### config.mk
export PLATFORM = ihp-sg13g2
export DESIGN_NAME = pipeline_ctrl
export DESIGN_NICKNAME = d
export VERILOG_FILES = /design/src/rtl/pipeline_ctrl_pkg.sv /design/src/rtl/pipeline_ctrl_sat_counter.sv /design/src/rtl/pipeline_ctrl.sv
export SDC_FILE = /design/constraint.sdc
export NUM_CORES = 1
export LEC_CHECK = 0
export ABC_AREA = 1
export CAP_MARGIN = 15
export CORE_MARGIN = 25
export CORE_UTILIZATION = 50
export DETAILED_ROUTE_END_ITERATION = 12
export DONT_BUFFER_PORTS = 1
export GPL_ROUTABILITY_DRIVEN = 0
export GPL_TIMING_DRIVEN = 0
export PLACE_DENSITY = 0.67
export SLEW_MARGIN = 0
export SYNTH_ARGS = -nofsm -noshare
export SYNTH_HDL_FRONTEND = slang
export SYNTH_SLANG_ARGS = --single-unit
### constraint.sdc
create_clock -name clk -period 5.42 [get_ports clk]
set_clock_uncertainty 0.05 [all_clocks]
set_input_delay 0.542 -clock clk [delete_from_list [all_inputs] [get_ports clk]]
set_output_delay 0.542 -clock clk [all_outputs]
set_load 0.05 [all_outputs]
### src/rtl/pipeline_ctrl_pkg.sv
// Shared types and constants for the pipeline hazard/stall controller.
package pipeline_ctrl_pkg;

    // Default width of the saturating statistics counters.
    localparam int CNT_W_DEFAULT = 32;

    // All-zero control word; also the idle value of the redirect path.
    localparam logic [31:0] NOP_CTRL = 32'h0000_0000;

    // RUN: normal flow. SQUASH: redirect latched, stale fetch still outstanding.
    typedef enum logic {
        ST_RUN    = 1'b0,
        ST_SQUASH = 1'b1
    } pc_ctrl_state_t;

endpackage

### src/rtl/pipeline_ctrl_sat_counter.sv
// Saturating up-counter with increment enable and asynchronous reset.
module sat_counter
    import pipeline_ctrl_pkg::*;
#(
    parameter int WIDTH = CNT_W_DEFAULT
) (
    input  logic             clk,
    input  logic             rst,
    input  logic             inc,
    output logic [WIDTH-1:0] count
);

    localparam logic [WIDTH-1:0] ONE = WIDTH'(1);

    logic [WIDTH-1:0] count_q;
    logic [WIDTH-1:0] count_d;

    // Step by one when enabled, sticking at all-ones instead of wrapping.
    always_comb begin
        count_d = count_q;
        if (inc && (count_q != '1)) begin
            count_d = count_q + ONE;
        end
    end

    // Counter register, cleared by reset.
    always_ff @(posedge clk or posedge rst) begin
        if (rst) begin
            count_q <= '0;
        end else begin
            count_q <= count_d;
        end
    end

    assign count = count_q;

endmodule

### src/rtl/pipeline_ctrl.sv
// Hazard and stall controller for the five-stage RV32I pipeline: produces
// per-register load/flush enables, the PC redirect, and stall/flush statistics.
module pipeline_ctrl
    import pipeline_ctrl_pkg::*;
#(
    parameter int CNT_W = CNT_W_DEFAULT
) (
    input  logic             clk,
    input  logic             rst,
    input  logic             imem_resp,
    input  logic             dmem_req,
    input  logic             dmem_resp,
    input  logic             ex_mem_read,
    input  logic [4:0]       ex_rd,
    input  logic [4:0]       id_rs1,
    input  logic [4:0]       id_rs2,
    input  logic             br_taken,
    input  logic [31:0]      br_target,
    output logic             load_pc,
    output logic             load_if_id,
    output logic             load_id_ex,
    output logic             load_ex_mem,
    output logic             load_mem_wb,
    output logic             flush_if_id,
    output logic             flush_id_ex,
    output logic             pc_redirect,
    output logic [31:0]      redirect_pc,
    output logic [CNT_W-1:0] stall_cycles,
    output logic [CNT_W-1:0] flush_count
);

    pc_ctrl_state_t state_q;
    pc_ctrl_state_t state_d;
    logic [31:0]    tgt_q;
    logic [31:0]    tgt_d;

    logic mem_stall;
    logic fetch_stall;
    logic load_use;
    logic stall_inc;
    logic flush_inc;

    assign mem_stall   = dmem_req & ~dmem_resp;
    assign fetch_stall = ~imem_resp;
    assign load_use    = ex_mem_read & (ex_rd != 5'd0) &
                         ((ex_rd == id_rs1) | (ex_rd == id_rs2));

    // State and latched redirect target; reset drops any pending redirect.
    always_ff @(posedge clk or posedge rst) begin
        if (rst) begin
            state_q <= ST_RUN;
            tgt_q   <= NOP_CTRL;
        end else begin
            state_q <= state_d;
            tgt_q   <= tgt_d;
        end
    end

    // Enter SQUASH on a taken branch that meets a stalled fetch; leave once the fetch returns.
    always_comb begin
        state_d = state_q;
        tgt_d   = tgt_q;
        case (state_q)
            ST_RUN: begin
                if (!mem_stall && br_taken && fetch_stall) begin
                    state_d = ST_SQUASH;
                    tgt_d   = br_target;
                end
            end
            ST_SQUASH: begin
                if (imem_resp) begin
                    state_d = ST_RUN;
                end
            end
        endcase
    end

    // Prioritised hazard resolution into load/flush enables and counter increments.
    always_comb begin
        load_pc     = 1'b0;
        load_if_id  = 1'b0;
        load_id_ex  = 1'b0;
        load_ex_mem = 1'b0;
        load_mem_wb = 1'b0;
        flush_if_id = 1'b0;
        flush_id_ex = 1'b0;
        pc_redirect = 1'b0;
        redirect_pc = NOP_CTRL;
        stall_inc   = 1'b0;
        flush_inc   = 1'b0;
        if (!rst) begin
            redirect_pc = br_target;
            if (state_q == ST_SQUASH) begin
                redirect_pc = tgt_q;
                load_pc     = imem_resp;
                pc_redirect = imem_resp;
                load_if_id  = 1'b1;
                flush_if_id = 1'b1;
                load_id_ex  = ~mem_stall;
                load_ex_mem = ~mem_stall;
                load_mem_wb = ~mem_stall;
                stall_inc   = 1'b1;
            end else begin
                stall_inc = mem_stall | load_use | fetch_stall;
                if (mem_stall) begin
                    load_pc = 1'b0;
                end else if (br_taken) begin
                    flush_inc   = 1'b1;
                    load_pc     = ~fetch_stall;
                    pc_redirect = ~fetch_stall;
                    load_if_id  = 1'b1;
                    flush_if_id = 1'b1;
                    load_id_ex  = 1'b1;
                    flush_id_ex = 1'b1;
                    load_ex_mem = 1'b1;
                    load_mem_wb = 1'b1;
                end else if (load_use) begin
                    load_id_ex  = 1'b1;
                    flush_id_ex = 1'b1;
                    load_ex_mem = 1'b1;
                    load_mem_wb = 1'b1;
                end else if (fetch_stall) begin
                    load_if_id  = 1'b1;
                    flush_if_id = 1'b1;
                    load_id_ex  = 1'b1;
                    load_ex_mem = 1'b1;
                    load_mem_wb = 1'b1;
                end else begin
                    load_pc     = 1'b1;
                    load_if_id  = 1'b1;
                    load_id_ex  = 1'b1;
                    load_ex_mem = 1'b1;
                    load_mem_wb = 1'b1;
                end
            end
        end
    end

    sat_counter #(.WIDTH(CNT_W)) u_stall_cnt (
        .clk   (clk),
        .rst   (rst),
        .inc   (stall_inc),
        .count (stall_cycles)
    );

    sat_counter #(.WIDTH(CNT_W)) u_flush_cnt (
        .clk   (clk),
        .rst   (rst),
        .inc   (flush_inc),
        .count (flush_count)
    );

endmodule

==> results of run 1 <==
## cell usage in the layout, fill, tap and decap left out
| cell | count |
|---|---|
| o21ai_1 | 117 |
| nand2_1 | 113 |
| inv_1 | 97 |
| dfrbpq_1 | 97 |
| buf_1 | 68 |
| a21oi_1 | 50 |
| xnor2_1 | 40 |
| nand3_1 | 25 |
| nor2_1 | 18 |
| buf_16 | 17 |
| xor2_1 | 11 |
| buf_8 | 10 |
| nand4_1 | 9 |
| nor2b_1 | 9 |
| nand2b_1 | 7 |
| nor3_2 | 6 |
| nor3_1 | 6 |
| nor2_2 | 5 |
| buf_4 | 3 |
| a22oi_1 | 3 |
| and2_1 | 3 |
| nand2_2 | 2 |
| a221oi_1 | 2 |
| nor4_1 | 2 |
| a21o_1 | 1 |
## final cells by class
cell class / count / area share
repair buffers: 46 / 0.03076
multi-input cells: 429 / 0.3712
flip-flops and latches: 97 / 0.4379
clock inverters: 15 / 0.007524
clock buffers: 17 / 0.06905
inverters: 82 / 0.04113
plain buffers: 35 / 0.04247
## stage by stage
stage,std cells,cell area [µm²],power (µW),util
detailed placement,689,10020,1408,0.5309
CTS,721,10850,2086,0.5749
floorplan,643,9687,1349,-
global route,721,10850,2141,0.5749
finish,721,10850,2069,0.5749
global placement,643,9687,1394,0.5132
## report_power, final
group	internal (µW)	switching, µW	total, µW
sequential	1070	116	1190
clock	449	221	671
combinational	68.2	142	210
total	1590	479	2070
## flip-flops by register name, indices dropped and copies added (netlist names)
signal             count
tgt_q                 32
state_q                1
u_stall_cnt.count     32
u_flush_cnt.count     32
## path summary, 6_finish.rpt
check | from | endpoint | slack [ps] | cells after the start
hold reg to reg | tgt_q[16] | tgt_q[16] | 240 | 2
min in group asynchronous | rst | u_stall_cnt.count[6] | 720 | 3
setup reg to reg | u_flush_cnt.count[0] | u_flush_cnt.count[3] | 1550 | 20
max in group asynchronous | rst | tgt_q[29] | 3800 | 6
hold / removal | tgt_q[16] | tgt_q[16] | 240 | 2
setup / recovery | u_flush_cnt.count[0] | u_flush_cnt.count[3] | 1550 | 20
## routing by layer
layer / vias to the layer above / routed length, µm
Metal1: 2325 / -
Metal2: 2117 / 11350
Metal3: 110 / 9595
Metal4: 0 / 530
Metal5: - / 0
## critical path, cell delays in order, from the launching register on
cell and delay (ps):
dfrbpq_1 380, nand2_2 140, nor3_2 180, nand4_1 270, nor3_2 220, nand4_1 290
nor3_2 220, nand4_1 150, buf_4 130, nor3_2 100, nand4_1 210, nor3_2 190
nand3_1 110, buf_4 100, buf_1 150, nand2_2 130, buf_8 100, buf_1 220
buf_16 140, buf_1 170, o21ai_1 100
## cells by family (layout without fill, tap and decap cells)
group                  count (synthesis)  count (layout)  share of synthesized area
buffers and inverters                117             195                    0.09365
AND/OR/NAND/NOR                      205             205                     0.1753
flip-flops                            97              97                     0.4905
XOR/XNOR                              51              51                    0.07642
AO/OA/AOI/OAI                        173             173                     0.1641
==> summary.txt, run 1 <==
Taps Inserted: 0
fill cell instance count of the final layout: 1,016
final hold violation count: 0
global-route layer with the greatest usage: Metal2
number of nets produced by synthesis: 697
count of cell types in the netlist: 25
final number of max-transition violations: 0
total of flip-flops plus latches after synthesis: 97
total detailed-routing wirelength: 21.47 mm
# rows: 36
upper clock frequency limit: 258.7 MHz
Synth warnings: 1
multi-input gate area in the final layout: 4028 µm²
Max transition margin: 0.7483
final setup violation count: 0
number of buffers inserted by post-CTS setup repair: 0
library cell with the largest summed area after synthesis: dfrbpq_1
max-fanout violation count: 1
commonest register cell after synthesis: dfrbpq_1
Pre-antenna DRT Iters: 4
CTS Hold Bufs: 0
netlist area before placement: 9687 µm²
first-pass GRT wire length: 33.02 mm
final net count: 762
critical setup path kind: flip-flop to flip-flop
worst-path maximum fanout: 8
cell with the most instances after synthesis: o21ai_1
post-synthesis area per instance: 15.07 µm²
outcome: complete, but fails checks
worst IR drop on VDD: 0.002287 V
Area growth, synth to finish: 12.02%
sort of element at the start of the critical path: flip-flop
sequential standard cell area: 4752 µm²
fraction of post-synthesis cell area in the top cell type by area: 0.4905
max-capacitance violation count: 0
antenna cells: 0
floorplan die area: 35,790 µm²
global-route usage over all layers: 0.08095
transition at the pin with the smallest max-transition slack: 631.0 ps
via count: 4,552
CTS root buf: buf_8
Metal3 demand-to-capacity share in global routing: 0.1269
setup ws final: 1554 ps
type of the worst min-delay path: flip-flop to flip-flop
CTS tree: built
aggregate negative setup slack: 0 ps
required time at the worst-slack endpoint: 5530 ps
Worst-Skew Late Latency: 290 ps
cells after synthesis: 643
# clock sinks: 97
num ports: 158
number of remaining DRC errors: 0
Antenna Violating Nets Remaining: 0
Die Ht: 189.2 µm
vias in the first global route: 4,612
pre-CTS setup slack: 1570 ps
number of buffers created by CTS: 17
sequential share of the synthesized area: 0.4905
leakage power total: 0.5646 µW
Final Hold Slack: 240.5 ps
CTS Buffer Depth: 2
cells resized by post-CTS repair: 0
failing checks: fanout limit
proportion of layout cells with a drive suffix above 1: 0.05964
top post-synthesis cells by count: o21ai_1, nand2_1, dfrbpq_1, inv_1, a21oi_1
floorplan die width: 189.2 µm
type of element capturing the critical path: flip-flop
WL/cell: 29.78 µm
total congestion overflow: 0
number of input and output port buffers inserted: 0
share of the clock period used by the worst path: 0.7133
fin crit period: 3866 ps
number of DRC markers after the initial detailed-route iteration: 328
Metal2 usage in global routing: 0.2046
synth top area cells: dfrbpq_1, o21ai_1, nand2_1, xnor2_1, a21oi_1
Core ar.: 18,880 µm²
detailed-route vias per instance: 6.313
DPL Wire Length: 17.54 mm
starting density of the core: 0.5132
H-tree levels: 4
worst endpoint data arrival time: 3980 ps
global-route Metal4 utilization: 0.0008660
largest net degree at the start of global routing: 17
setup repair after global routing missed its margin: false
number of antenna violations at the first check in global routing: 0
clock-pin slew reported for the worst setup and hold paths after clock tree synthesis: 30 ps
total power divided by cell area: 190.6 nW/µm²
No activity file was read; power rests on OpenSTA's default activity.
==> run 2, diff against run 1 <==
--- a/config.mk
+++ b/config.mk
@@ -5,7 +5,7 @@
 export SDC_FILE = /design/constraint.sdc
 export NUM_CORES = 1
 export LEC_CHECK = 0
-export ABC_AREA = 1
+export ABC_AREA = 0
 export CAP_MARGIN = 15
 export CORE_MARGIN = 25
 export CORE_UTILIZATION = 50
@@ -13,7 +13,7 @@
 export DONT_BUFFER_PORTS = 1
 export GPL_ROUTABILITY_DRIVEN = 0
 export GPL_TIMING_DRIVEN = 0
-export PLACE_DENSITY = 0.67
+export PLACE_DENSITY = 0.7
 export SLEW_MARGIN = 0
 export SYNTH_ARGS = -nofsm -noshare
 export SYNTH_HDL_FRONTEND = slang
==> constraint.sdc (replaced) <==
create_clock -name clk -period 3.3 [get_ports clk]
set_clock_uncertainty 0.05 [all_clocks]
set_input_delay 0.33 -clock clk [delete_from_list [all_inputs] [get_ports clk]]
set_output_delay 0.33 -clock clk [all_outputs]
set_load 0.05 [all_outputs]
==> run 2 against run 1 <==
  * Critical path depth fell by 14
  * Routed wire length fell by 11%
  * Critical path type is now input port to output pin
  * Total power rose by 43%
  * Worst setup slack got worse by 350 ps
  * Hold slack got worse by 170 ps
  * Via count fell by 17%
  * Register-to-register slack got worse by 270 ps
  * The run still ends with fanout limit unresolved
  * Die area fell by 5.0%
==> summary.txt, run 2 <==
outcome: complete, but fails checks
failing checks: fanout limit
# clock sinks: 97
Die Ht: 184.4 µm
leakage power total: 0.5472 µW
Hold Startpoint: br_target[31]
critical setup path kind: input port to output pin
aggregate negative setup slack: 0 ps
worst endpoint data arrival time: 1710 ps
Worst-Skew Late Latency: 340 ps
total power: 2958 µW
vias in the first global route: 3,718
commonest register cell after synthesis: dfrbpq_1
fill cell instance count of the final layout: 950
total power divided by cell area: 302.7 nW/µm²
number of buffers inserted by post-CTS setup repair: 0
multi-input gate area in the final layout: 4024 µm²
final number of max-transition violations: 0
required time at the worst-slack endpoint: 2920 ps
share of the clock period used by the worst path: 0.6340
global-route usage over all layers: 0.07538
number of antenna violations at the first check in global routing: 0
num ports: 158
cell with the most instances after synthesis: dfrbpq_1
starting density of the core: 0.5099
total detailed-routing wirelength: 19.11 mm
floorplan die area: 34,010 µm²
Pre-antenna DRT Iters: 4
total of flip-flops plus latches after synthesis: 97
via count: 3,771
worst IR drop on VDD: 0.004536 V
proportion of layout cells with a drive suffix above 1: 0.04956
number of nets produced by synthesis: 552
floorplan die width: 184.4 µm
CTS root buf: buf_4
type of the worst min-delay path: input port to flip-flop
count of cell types in the netlist: 31
top post-synthesis cells by count: dfrbpq_1, nand2_1, xnor2_1, a21oi_1, mux2_1
number of DRC markers after the initial detailed-route iteration: 274
clock-pin slew reported for the worst setup and hold paths after clock tree synthesis: 40 ps
first-pass GRT wire length: 28.48 mm
Core ar.: 17,720 µm²
Max transition margin: 0.6183
max-capacitance violation count: 0
transition at the pin with the smallest max-transition slack: 957.2 ps
antenna cells: 0
WL/cell: 33.82 µm
library cell with the largest summed area after synthesis: dfrbpq_1
Taps Inserted: 0
CTS tree: built
final hold violation count: 0
number of buffers created by CTS: 17
setup repair after global routing missed its margin: false
total congestion overflow: 0
H-tree levels: 4
most used cells in the layout excluding fill and tap cells: dfrbpq_1, nand2_1, buf_1
DPL Wire Length: 15.55 mm
cells after synthesis: 498
max-fanout violation count: 1
sequential share of the synthesized area: 0.5260
upper clock frequency limit: 478.0 MHz
most common library cell in the layout ignoring fill and taps: dfrbpq_1
final setup violation count: 0
worst-path maximum fanout: 4
number of remaining DRC errors: 0
CTS Buffer Depth: 2
post-synthesis area per instance: 18.14 µm²
Area growth, synth to finish: 8.154%
Synth warnings: 1
synth top area cells: dfrbpq_1, nand2_1, xnor2_1, mux2_1, a21oi_1
fraction of post-synthesis cell area in the top cell type by area: 0.5260
largest net degree at the start of global routing: 17
sequential standard cell area: 4752 µm²
startpoint of the most critical register-to-register path: u_stall_cnt.count[10]
# rows: 35
fin crit period: 2092 ps
sort of element at the start of the critical path: input port
number of input and output port buffers inserted: 0
final net count: 606
netlist area before placement: 9034 µm²
detailed-route vias per instance: 6.674
Worst Setup SP: ex_rd[3]
type of element capturing the critical path: output pin
Antenna Violating Nets Remaining: 0
## run 2: where the power goes
group | internal, µW | switching [µW]
registers | 1780 | 212
logic | 111 | 169
clock network | 380 | 305
total | 2270 | 686
## run 2: path summary, 6_finish.rpt
path	end	slack, ps	cells past startpoint
max	flush_id_ex	1210	6
min	tgt_q[31]	70	1
max reg2reg	u_stall_cnt.count[15]	1280	9
min reg2reg	tgt_q[10]	270	1
max in group asynchronous	u_stall_cnt.count[0]	2330	5
min in group asynchronous	tgt_q[30]	320	3
## run 2: cell families after synthesis
group / count (synthesis) / synth area share
compound gates: 49 / 0.05261
buf+inv: 35 / 0.02852
flops: 97 / 0.5260
xor+xnor: 65 / 0.1044
mux: 37 / 0.07431
simple gates: 215 / 0.2141
## run 2: metrics by stage
step | worst slack [ps] | std cells | hold slack [ps] | util | instance area (µm²)
after floorplan | 1251 | 498 | 249.0 | - | 9034
after global placement | 719.5 | 498 | 258.4 | 0.5099 | 9034
after detailed placement | 970.3 | 532 | 259.9 | 0.5238 | 9281
after CTS | 1190 | 565 | 52.78 | 0.5515 | 9771
after global routing | 1089 | 565 | 41.55 | 0.5515 | 9771
final | 1208 | 565 | 71.67 | 0.5515 | 9771
## run 2: layer usage
layer / track usage / share of wire / wire length [µm]
Metal2: 0.1964 / 0.54 / 10360
Metal3: 0.1124 / 0.43 / 8163
Metal4: 0.002525 / 0.031 / 585
Metal5: 0 / 0 / 0
## run 2: critical path: stages
cell and delay [ps]:
xor2_1 90, nor3_1 180, a22oi_1 120, nor2_1 190, nor2_1 70, nor4_1 730
## run 2: timing repair
action / 4_1_cts / 5_1_grt
gates resized for setup: 0 / 0
hold buffers: 1 / 0
setup endpoints to repair: 0 / 0
endpoints found under the hold margin: 1 / 0
## run 2: cell type report
type / count / share of cell area
multi-input combinational: 366 / 0.4119
timing repair buffer: 35 / 0.02693
inverter: 13 / 0.007985
buffer: 22 / 0.01838
clock buffer: 17 / 0.04011
clock inverter: 15 / 0.008357
sequential: 97 / 0.4864
==> run 3, diff against run 2 <==
==> constraint.sdc (replaced) <==
create_clock -name clk -period 1.8 [get_ports clk]
set_clock_uncertainty 0.05 [all_clocks]
set_input_delay 0.18 -clock clk [delete_from_list [all_inputs] [get_ports clk]]
set_output_delay 0.18 -clock clk [all_outputs]
set_load 0.05 [all_outputs]
==> run 3 against run 2 <==
  * The run still ends with fanout limit unresolved
  * Hold slack worse by 7.5 ps
  * Total power increased by 87%
  * Clock power up 85%
  * Clock-buffer cell count unchanged
  * Core utilization rose by 5.1 points
  * Sequential share of layout area down 3.6 points
  * Worst setup slack got worse by 1100 ps
==> summary.txt, run 3 (synthesis results as in run 2) <==
number of antenna violations at the first check in global routing: 0
worst IR drop on VDD: 0.004629 V
fin util: 0.6027
final std cell area, no fill: 10,680 µm²
max-fanout violation count: 1
upper clock frequency limit: 586.5 MHz
Core ar.: 17,720 µm²
outcome: complete, but fails checks
largest net degree at the start of global routing: 17
clock-pin slew reported for the worst setup and hold paths after clock tree synthesis: 40 ps
multi-input gate area in the final layout: 4208 µm²
reg-to-reg critical path endpoint: u_stall_cnt.count[19]
Die Ht: 184.4 µm
CP max-delay cell: dfrbpq_1
startpoint of the most critical register-to-register path: u_stall_cnt.count[22]
number of DRC markers after the initial detailed-route iteration: 319
worst-path maximum fanout: 8
num ports: 158
critical setup path kind: flip-flop to flip-flop
Area growth, synth to finish: 18.20%
final number of max-transition violations: 0
fin crit period: 1705 ps
number of buffers created by CTS: 17
Worst-Skew Late Latency: 340 ps
Pre-antenna DRT Iters: 4
starting density of the core: 0.5099
total power divided by cell area: 519.2 nW/µm²
share of the clock period used by the worst path: 0.9473
leakage power total: 0.5098 µW
vias in the first global route: 4,078
worst reg2reg setup slack: 90 ps
CTS root buf: buf_4
cells along the critical path: and4_1 -> nand3_1 -> nor4_2 -> nor4_1 -> buf_2 -> buf_1 -> nand4_1 -> xnor2_1
most common library cell in the layout ignoring fill and taps: nand2_1
cell depth of the worst flop-to-flop path: 8
antenna cells: 0
type of element capturing the critical path: flip-flop
failing checks: fanout limit
setup repair after global routing missed its margin: false
transition at the pin with the smallest max-transition slack: 775.6 ps
total congestion overflow: 0
detailed-route vias per instance: 6.596
Taps Inserted: 0
total detailed-routing wirelength: 20.78 mm
# rows: 35
number of remaining DRC errors: 0
DPL Wire Length: 15.74 mm
type of the worst min-delay path: input port to flip-flop
floorplan die area: 34,010 µm²
global-route usage over all layers: 0.08158
CTS Buffer Depth: 2
proportion of layout cells with a drive suffix above 1: 0.1571
final net count: 652
Post-Layout Cell Count: 611
WL/cell: 34.01 µm
DP Cell Count: 533
required time at the worst-slack endpoint: 1970 ps
Area after DPL: 9295 µm²
worst endpoint data arrival time: 1870 ps
Hold EP: tgt_q[31]
via count: 4,030
sequential standard cell area: 4806 µm²
first-pass GRT wire length: 31.00 mm
max-capacitance violation count: 0
Antenna Violating Nets Remaining: 0
sort of element at the start of the critical path: flip-flop
Max transition margin: 0.6907
number of input and output port buffers inserted: 0
Hold Startpoint: br_taken
# clock sinks: 97
final setup violation count: 0
H-tree levels: 4
most used cells in the layout excluding fill and tap cells: nand2_1, dfrbpq_1, buf_1
fill cell instance count of the final layout: 885
CTS tree: built
worst stage delay on the critical path: 380 ps
Final Hold Slack: 64.15 ps
floorplan die width: 184.4 µm
final hold violation count: 0
worst hold path cell count: 3
## run 3: changes by cell type in the layout (fill, tap and decap cells not counted), moves of 4 or more
cell / before / now
dfrbpq_2: 0 / 30
dfrbpq_1: 97 / 67
nor4_2: 3 / 7
nor4_1: 9 / 5
buf_2: 2 / 9
a21oi_2: 0 / 25
dlygate4sd3_1: 1 / 35
buf_1: 53 / 57
a21oi_1: 37 / 12
## run 3: how the worst max path moves through the flow
stage	startpoint	end	slack [ps]
floorplan	rst	u_flush_cnt.count[25]	120
detailed placement	rst	u_flush_cnt.count[25]	-310
CTS	u_stall_cnt.count[3]	u_stall_cnt.count[27]	4
global route	u_stall_cnt.count[11]	u_stall_cnt.count[19]	5
global placement	rst	u_flush_cnt.count[25]	-300
finish	u_stall_cnt.count[22]	u_stall_cnt.count[19]	90
## run 3: final cells by class
cell class	instances	area share
Sequential cell	97	0.4501
Multi-Input combinational cell	366	0.3941
Timing Repair Buffer	81	0.08649
Clock buffer	17	0.03670
Buffer	22	0.01699
Inverter	13	0.007986
Clock inverter	15	0.007647
## run 3: power breakdown
| group | internal [µW] | switching [µW] |
|---|---|---|
| registers | 3290 | 388 |
| clock network | 697 | 572 |
| logic | 253 | 340 |
| total | 4240 | 1300 |
## run 3: timing repair
| item | in CTS | in global routing |
|---|---|---|
| pin swaps | 2 | 6 |
| setup endpoints to repair | 51 | 71 |
| hold buffers | 34 | 1 |
| cloned | 0 | 0 |
| setup buffers | 4 | 7 |
| endpoints found under the hold margin | 33 | 2 |
| gates resized for setup | 29 | 36 |
## run 3: layer usage
layer	vias to the layer above	routed length, µm	global-route usage
Metal4	2	727	0.003323
Metal5	-	0	0
Metal2	1911	11280	0.2142
Metal3	104	8765	0.1199
Metal1	2013	-	-
## run 3: critical path, delay by kind of cell, from the launching register on
family / cells / cell delay, ps
XOR/XNOR: 1 / 90
flip-flops: 1 / 380
buffers and inverters: 2 / 250
AND/OR/NAND/NOR: 5 / 820
## run 3: through the flow
stage / setup slack, ps / power, µW / TNS (ps)
after global placement: -298.9 / 4163 / -2464
final: 94.93 / 5544 / 0
after CTS: 3.694 / 5550 / 0
after global routing: 5.027 / 5741 / 0
after detailed placement: -312.1 / 4205 / -4067
after floorplan: 117.5 / 4044 / 0
